$ cat config.mk
export PLATFORM = ihp-sg13g2
export DESIGN_NAME = cursor_plot_ctrl_flat
export DESIGN_NICKNAME = d
export VERILOG_FILES = /design/src/rtl/cursor_plot_ctrl_pkg.sv /design/src/rtl/cursor_plot_ctrl_if.sv /design/src/rtl/cursor_plot_ctrl_block_scan.sv /design/src/rtl/cursor_plot_ctrl.sv /design/src/flat_wrapper.sv
export SDC_FILE = /design/constraint.sdc
export NUM_CORES = 1
export LEC_CHECK = 0
export BUFFER_PORTS_ARGS = -buffer_cell sg13g2_buf_2
export CORE_AREA = 22 22 175 178
export DETAILED_ROUTE_END_ITERATION = 6
export DIE_AREA = 0 0 197 200
export GPL_ROUTABILITY_DRIVEN = 0
export GPL_TIMING_DRIVEN = 0
export HOLD_SLACK_MARGIN = 0.03
export MAX_ROUTING_LAYER = Metal4
export PLACE_DENSITY = 0.7
export SLEW_MARGIN = 30
export SYNTH_ARGS = -nofsm -noshare
export SYNTH_HDL_FRONTEND = slang
export SYNTH_SLANG_ARGS = --single-unit
$ cat constraint.sdc
create_clock -name CLOCK_50 -period 3.8 [get_ports CLOCK_50]
set_input_delay 0.38 -clock CLOCK_50 [delete_from_list [all_inputs] [get_ports CLOCK_50]]
set_output_delay 0.38 -clock CLOCK_50 [all_outputs]
set_load 0.1 [all_outputs]
$ cat src/rtl/cursor_plot_ctrl_pkg.sv
// cursor_plot_ctrl_pkg: shared state encoding, screen geometry, colours and canvas address packing
package cursor_plot_ctrl_pkg;
  typedef enum logic [2:0] {IDLE, CLEAR, ERASE, PAINT, DRAW} state_t;
  localparam logic [8:0] SCREEN_W = 9'd160;
  localparam logic [7:0] SCREEN_H = 8'd120;
  localparam int CUR_SIZE = 4;
  localparam logic [2:0] CUR_COLOUR = 3'b101;
  localparam logic [2:0] BG_COLOUR = 3'b000;
  function automatic logic [14:0] pack_addr(input logic [7:0] x, input logic [6:0] y);
    return {y, x};
  endfunction
endpackage

$ cat src/rtl/cursor_plot_ctrl_if.sv
// cursor_plot_ctrl_if: requester, canvas RAM and VGA plot signals of the cursor plot controller
interface cursor_plot_ctrl_if;
  logic [7:0] cur_x;
  logic [6:0] cur_y;
  logic clear_req;
  logic paint_req;
  logic [2:0] paint_colour;
  logic [2:0] canvas_rdata;
  logic [14:0] canvas_addr;
  logic canvas_we;
  logic [2:0] canvas_wdata;
  logic [7:0] vga_x;
  logic [6:0] vga_y;
  logic [2:0] vga_colour;
  logic vga_plot;
  logic clear_ack;
  logic paint_ack;
  logic busy;
  modport master (
    output cur_x, cur_y, clear_req, paint_req, paint_colour, canvas_rdata,
    input canvas_addr, canvas_we, canvas_wdata, vga_x, vga_y, vga_colour, vga_plot, clear_ack, paint_ack, busy
  );
  modport slave (
    input cur_x, cur_y, clear_req, paint_req, paint_colour, canvas_rdata,
    output canvas_addr, canvas_we, canvas_wdata, vga_x, vga_y, vga_colour, vga_plot, clear_ack, paint_ack, busy
  );
endinterface

$ cat src/rtl/cursor_plot_ctrl_block_scan.sv
// block_scan: 4x4 row-major offset walker emitting block pixel coordinates, bounds flag and a one-step lookahead address
module block_scan
  import cursor_plot_ctrl_pkg::*;
(
  input  logic       clk,
  input  logic       rst,
  input  logic       start,
  input  logic [7:0] base_x,
  input  logic [6:0] base_y,
  output logic [7:0] px,
  output logic [6:0] py,
  output logic       in_bounds,
  output logic [7:0] nx,
  output logic [6:0] ny,
  output logic       first,
  output logic       last,
  output logic       done
);
  localparam logic [3:0] LAST = 4'(CUR_SIZE * CUR_SIZE - 1);
  logic [3:0] cnt, ncnt;
  logic [7:0] bx;
  logic [6:0] by;
  logic [8:0] wx;
  logic [7:0] wy;
  always_ff @(posedge clk)
    if (rst) begin
      cnt <= '0;
      bx <= '0;
      by <= '0;
      done <= 1'b0;
    end else begin
      cnt <= ncnt;
      done <= last && !start;
      if (start) begin
        bx <= base_x;
        by <= base_y;
      end
    end
  // nx/ny give the pixel that will be current next cycle, so a read can be issued a cycle early
  always_comb begin
    ncnt = start ? 4'd0 : cnt + 4'd1;
    wx = {1'b0, bx} + {7'b0, cnt[1:0]};
    wy = {1'b0, by} + {6'b0, cnt[3:2]};
    px = wx[7:0];
    py = wy[6:0];
    in_bounds = wx < SCREEN_W && wy < SCREEN_H;
    nx = (start ? base_x : bx) + {6'b0, ncnt[1:0]};
    ny = (start ? base_y : by) + {5'b0, ncnt[3:2]};
    first = cnt == 4'd0;
    last = cnt == LAST;
  end
endmodule

$ cat src/rtl/cursor_plot_ctrl.sv
// cursor_plot_ctrl: arbitrates clear/paint/move and sequences framebuffer and canvas pixel writes
module cursor_plot_ctrl
  import cursor_plot_ctrl_pkg::*;
(
  input logic         CLOCK_50,
  input logic         reset,
  cursor_plot_ctrl_if.slave bus
);
  localparam logic [7:0] X_LAST = 8'(SCREEN_W - 9'd1);
  localparam logic [6:0] Y_LAST = 7'(SCREEN_H - 8'd1);
  state_t st, st_n;
  logic [7:0] cx, drawn_x, dly_x, px, nx, vx_d;
  logic [6:0] cy, drawn_y, dly_y, py, ny, vy_d;
  logic [2:0] pcol, vc_d, wdata_d;
  logic [14:0] addr_d;
  logic dly_in, inb, first, last, done, start, clear_last, plot_d, we_d;
  block_scan u_scan (
    .clk(CLOCK_50),
    .rst(reset),
    .start(start),
    .base_x(st_n == ERASE ? drawn_x : bus.cur_x),
    .base_y(st_n == ERASE ? drawn_y : bus.cur_y),
    .px(px),
    .py(py),
    .in_bounds(inb),
    .nx(nx),
    .ny(ny),
    .first(first),
    .last(last),
    .done(done)
  );
  always_comb begin
    clear_last = cx == X_LAST && cy == Y_LAST;
    st_n = st;
    case (st)
      IDLE:    st_n = bus.clear_req ? CLEAR : bus.paint_req ? PAINT :
                      (bus.cur_x != drawn_x || bus.cur_y != drawn_y) ? ERASE : IDLE;
      CLEAR:   st_n = clear_last ? DRAW : CLEAR;
      PAINT:   st_n = last ? DRAW : PAINT;
      ERASE:   st_n = done ? DRAW : ERASE;
      DRAW:    st_n = last ? IDLE : DRAW;
      default: st_n = IDLE;
    endcase
    start = st_n != st && st_n inside {ERASE, PAINT, DRAW};
  end
  // ERASE plots lag the canvas read by one cycle, hence the delayed coordinates and the 17th cycle
  always_comb begin
    plot_d = 1'b0;
    we_d = 1'b0;
    vx_d = px;
    vy_d = py;
    vc_d = CUR_COLOUR;
    wdata_d = pcol;
    addr_d = pack_addr(px, py);
    case (st)
      CLEAR: begin
        plot_d = 1'b1;
        we_d = 1'b1;
        vx_d = cx;
        vy_d = cy;
        vc_d = BG_COLOUR;
        wdata_d = BG_COLOUR;
        addr_d = pack_addr(cx, cy);
      end
      PAINT: begin
        plot_d = inb;
        we_d = inb;
        vc_d = pcol;
      end
      ERASE: begin
        plot_d = dly_in && (!first || done);
        vx_d = dly_x;
        vy_d = dly_y;
        vc_d = bus.canvas_rdata;
      end
      DRAW: plot_d = inb;
      default: plot_d = 1'b0;
    endcase
    if (st_n == ERASE) addr_d = pack_addr(nx, ny);
  end
  always_ff @(posedge CLOCK_50)
    if (reset) begin
      st <= CLEAR;
      cx <= '0;
      cy <= '0;
      drawn_x <= '0;
      drawn_y <= '0;
      pcol <= '0;
      dly_x <= '0;
      dly_y <= '0;
      dly_in <= 1'b0;
      bus.canvas_addr <= '0;
      bus.canvas_we <= 1'b0;
      bus.canvas_wdata <= '0;
      bus.vga_x <= '0;
      bus.vga_y <= '0;
      bus.vga_colour <= '0;
      bus.vga_plot <= 1'b0;
      bus.clear_ack <= 1'b0;
      bus.paint_ack <= 1'b0;
      bus.busy <= 1'b0;
    end else begin
      st <= st_n;
      cx <= (st == CLEAR && cx != X_LAST) ? cx + 8'd1 : 8'd0;
      cy <= st != CLEAR ? 7'd0 : cx == X_LAST ? (cy == Y_LAST ? 7'd0 : cy + 7'd1) : cy;
      if (start && st_n == DRAW) begin
        drawn_x <= bus.cur_x;
        drawn_y <= bus.cur_y;
      end
      if (start && st_n == PAINT) pcol <= bus.paint_colour;
      dly_x <= px;
      dly_y <= py;
      dly_in <= inb;
      bus.canvas_addr <= addr_d;
      bus.canvas_we <= we_d;
      bus.canvas_wdata <= wdata_d;
      bus.vga_x <= vx_d;
      bus.vga_y <= vy_d;
      bus.vga_colour <= vc_d;
      bus.vga_plot <= plot_d;
      bus.clear_ack <= st == CLEAR && clear_last;
      bus.paint_ack <= st == PAINT && last;
      bus.busy <= st_n != IDLE;
    end
endmodule

$ cat src/flat_wrapper.sv
// flat-port wrapper written by rule: the top's interface ports become plain ports
module cursor_plot_ctrl_flat import cursor_plot_ctrl_pkg::*;
  (CLOCK_50, reset, bus_cur_x, bus_cur_y, bus_clear_req, bus_paint_req, bus_paint_colour, bus_canvas_rdata, bus_canvas_addr, bus_canvas_we, bus_canvas_wdata, bus_vga_x, bus_vga_y, bus_vga_colour, bus_vga_plot, bus_clear_ack, bus_paint_ack, bus_busy);
  cursor_plot_ctrl_if bus_i ();
  input logic CLOCK_50;
  input logic reset;
  input wire logic [$bits(bus_i.cur_x)-1:0] bus_cur_x;
  input wire logic [$bits(bus_i.cur_y)-1:0] bus_cur_y;
  input wire logic [$bits(bus_i.clear_req)-1:0] bus_clear_req;
  input wire logic [$bits(bus_i.paint_req)-1:0] bus_paint_req;
  input wire logic [$bits(bus_i.paint_colour)-1:0] bus_paint_colour;
  input wire logic [$bits(bus_i.canvas_rdata)-1:0] bus_canvas_rdata;
  output wire logic [$bits(bus_i.canvas_addr)-1:0] bus_canvas_addr;
  output wire logic [$bits(bus_i.canvas_we)-1:0] bus_canvas_we;
  output wire logic [$bits(bus_i.canvas_wdata)-1:0] bus_canvas_wdata;
  output wire logic [$bits(bus_i.vga_x)-1:0] bus_vga_x;
  output wire logic [$bits(bus_i.vga_y)-1:0] bus_vga_y;
  output wire logic [$bits(bus_i.vga_colour)-1:0] bus_vga_colour;
  output wire logic [$bits(bus_i.vga_plot)-1:0] bus_vga_plot;
  output wire logic [$bits(bus_i.clear_ack)-1:0] bus_clear_ack;
  output wire logic [$bits(bus_i.paint_ack)-1:0] bus_paint_ack;
  output wire logic [$bits(bus_i.busy)-1:0] bus_busy;
  assign bus_i.cur_x = bus_cur_x;
  assign bus_i.cur_y = bus_cur_y;
  assign bus_i.clear_req = bus_clear_req;
  assign bus_i.paint_req = bus_paint_req;
  assign bus_i.paint_colour = bus_paint_colour;
  assign bus_i.canvas_rdata = bus_canvas_rdata;
  assign bus_canvas_addr = bus_i.canvas_addr;
  assign bus_canvas_we = bus_i.canvas_we;
  assign bus_canvas_wdata = bus_i.canvas_wdata;
  assign bus_vga_x = bus_i.vga_x;
  assign bus_vga_y = bus_i.vga_y;
  assign bus_vga_colour = bus_i.vga_colour;
  assign bus_vga_plot = bus_i.vga_plot;
  assign bus_clear_ack = bus_i.clear_ack;
  assign bus_paint_ack = bus_i.paint_ack;
  assign bus_busy = bus_i.busy;
  cursor_plot_ctrl u_core (.CLOCK_50(CLOCK_50), .reset(reset), .bus(bus_i));
endmodule
==> flow_summary.yaml <==
worst_hold_path:
  hold_start: "bus_cur_x[7]"
  hp-class: "in -> reg"
pwr:
  peakVddDrop_mv: 3.07
  p_per_area_nw_per_um2: 235
  total_power_mw: 3.49
  leakage_nw: 644
sta:
  drv_fanout: 1
  finalHoldViolCount: 0
  max_freq_ghz: 0.416
  period_share: 0.632
  tightestPinTransition_ns: 0.374
  finalWorstSetupSlack_ns: 1.40
  hold_ws_ns: 0.200
  grt_setup_unrepaired: "false"
  period_minus_slack_ns: 2.40
  slew_headroom: 0.851
  finalSetupViolCount: 0
  drv_slew: 0
  setup_tns_ns: 0
  finClkSkew_ns: 0.0137
grt:
  busiest_layer: "Metal2"
  grt_util_metal2: 0.218
  grtUsagemetal3: 0.138
  grt_overflow: 0
  grt_pass1_vias: 5597
  grt_max_degree: 17
  grt_pass1_wl_mm: 37.7
  antenna_found_initial: 0
  grt_util_metal4: 0.00150
  track_usage: 0.121
clock_tree:
  cts_setup_buffers: 0
  cts_resized: 0
  clk_latency_ns: 0.38
  path_clk_slew_ns: 0.02
  cts_buffers: 49
  clk_path_buf_depth: 3
  htree_num_levels: 5
  cts_tree: "built"
  hold_buffers: 0
  root_buffer: "buf_8"
  cts_sinks: 113
detailed_routing:
  drc: 0
  wl_metal3_mm: 10.9
  drt_wl_total_mm: 24.8
  drtIter0Drc: 385
  drtAntennaViolNets: 0
  viasPerCell: 5.66
  firstDrtPassIters: 4
  via_count: 5541
  wl_per_cell_um: 25.4
  wl_metal4_mm: 1.31
  wl_metal2_mm: 12.6
synth:
  netlist_top_cells_area: "dfrbpq_1 (48%), nor2_1 (4.7%), xor2_1 (3.8%), mux2_1 (3.8%), nand2_1 (3.6%)"
  synthFlopType: "dfrbpq_1"
  synth_seq_cells: 113
  synth.top_cell.area_share: 0.480
  yosysSeqAreaShare: 0.480
  synth_top_cells_by_count: "dfrbpq_1 (113), nor2_1 (74), nand2_1 (58)"
  synth.distinct_cells: 36
  synth_top_cell_by_area: "dfrbpq_1"
  ys_warn_count: 1
  syn_area_per_cell_um2: 16.6
  synth_most_common_cell: "dfrbpq_1"
  synth_cells: 696
  netlist_area_um2: 11500
placement:
  dp_slack_ns: 1.27
  portBuffers: 64
  dpl_cell_area_um2: 13300
  placed_cells: 915
  dp_hpwl_mm: 19.5
worst_setup_path:
  arrival_ns: 2.64
  crit_path_end_kind: "flop"
  worstPathRequired_ns: 4.04
  critPathKind: "reg -> reg"
  crit_family: "buffers and inverters"
  max_stage_delay_ns: 0.26
  critPathSlowestCell: "o21ai_1"
  crit_buf_inv: 8
  worstSetupStartpoint: "u_core.cx[2]$_SDFF_PP0_"
  path_cells: "and4_1, buf_2, nand4_1, buf_4, buf_1, o21ai_1, a22oi_1, buf_4, buf_16, buf_1, buf_16, buf_1, or4_1, nand3_1"
  timing.rr.start: "u_core.cx[2]$_SDFF_PP0_"
  cpMostUsedCell: "buf_1"
  start_kind: "flop"
  critical_path_peak_fanout: 8
floorplanning:
  die_y_um: 200
  dieArea_um2: 39400
  rows: 41
  n_tap_cell: 0
  boundaryPins: 66
  initial_utilization: 0.488
  fp.coreArea_um2: 23700
  fp.dieW_um: 197
cells_and_area:
  insertedDiodeCount: 0
  fin_nets: 991
  utilization: 0.627
  instances_no_fill: 979
  fillers: 1257
  area_growth_syn_to_layout_pct: 28.5
  layout-drive-gt1-share: 0.155
  fin_area_um2: 14800
run_status:
  status: "complete, but fails checks"
  violations: "max-fanout violations"
run:
  cap_viol_max_count: 0
==> cell usage in the layout, fill, tap and decap left out, drive strengths merged <==
master,instances
a21o,3
and2,16
xor2,30
nor2,75
mux2,24
nor4,13
inv,28
o21ai,38
nand3b,2
nand3,32
nand4,20
dfrbpq,113
nand2,59
xnor2,28
nor3,14
and4,2
a21oi,40
or4,13
or2,11
a221oi,4
and3,1
nand2b,34
buf,222
tiehi,113
a22oi,20
nor2b,24
==> area by class of cell <==
cell class	count	area (um^2)	share of cell area
Sequential cell	113	5540	0.373
Multi-Input combinational cell	503	5140	0.347
Clock buffer	49	1500	0.101
Timing Repair Buffer	107	893	0.0602
Tie cell	113	820	0.0553
Buffer	66	787	0.0531
Clock inverter	15	81.6	0.00550
Inverter	13	70.8	0.00477
==> metal layers <==
metal   vias up  share of wire
Metal1     2892              -
Metal2     2482           0.51
Metal3      167           0.44
Metal4        0          0.053
Metal5        -              0
==> path summary, 6_finish.rpt <==
check | endpoint | slack [ns] | depth (start not counted)
setup reg to reg | u_core.bus.canvas_addr[14]$_SDFF_PP0_ | 1.40 | 14
hold / removal | u_core.drawn_x[7]$_SDFFE_PP0P_ | 0.20 | 3
setup / recovery | u_core.bus.canvas_addr[14]$_SDFF_PP0_ | 1.40 | 14
hold reg to reg | u_core.bus.canvas_wdata[2]$_SDFF_PP0_ | 0.29 | 1
==> sequential cells by signal (all words and copies together), names as in the netlist, 8 cells and up <==
register,cells
u_core.bus.canvas_addr,15
u_core.bus.vga_x,8
u_core.cx,8
u_core.dly_x,8
u_core.drawn_x,8
u_core.u_scan.bx,8
==> worst register-to-register path, delay by kind of cell, from the launching register on <==
family / cells / stage delay (ns)
buffers and inverters: 8 / 1.07
AND/OR/NAND/NOR: 4 / 0.58
flip-flops: 1 / 0.23
AO/OA/AOI/OAI: 2 / 0.40
==> power by group <==
group	internal [mW]	total, mW	switching, mW
logic	0.0355	0.116	0.0803
registers	1.62	1.63	0.00350
clock network	1.26	1.75	0.493
==> kinds of logic (layout without fill, tap and decap cells) <==
| kind of cell | count (synthesis) | after routing | share of synthesized area |
|---|---|---|---|
| buffers and inverters | 79 | 250 | 0.0743 |
| AOI/OAI and AO/OA | 105 | 105 | 0.0889 |
| DFF | 113 | 113 | 0.480 |
| xor gates and xnor gates | 58 | 58 | 0.0729 |
| and+or+nand+nor | 316 | 316 | 0.246 |
| other | 1 | 113 | 0.000629 |
| muxes | 24 | 24 | 0.0377 |
No activity file was read; power rests on OpenSTA's default activity.
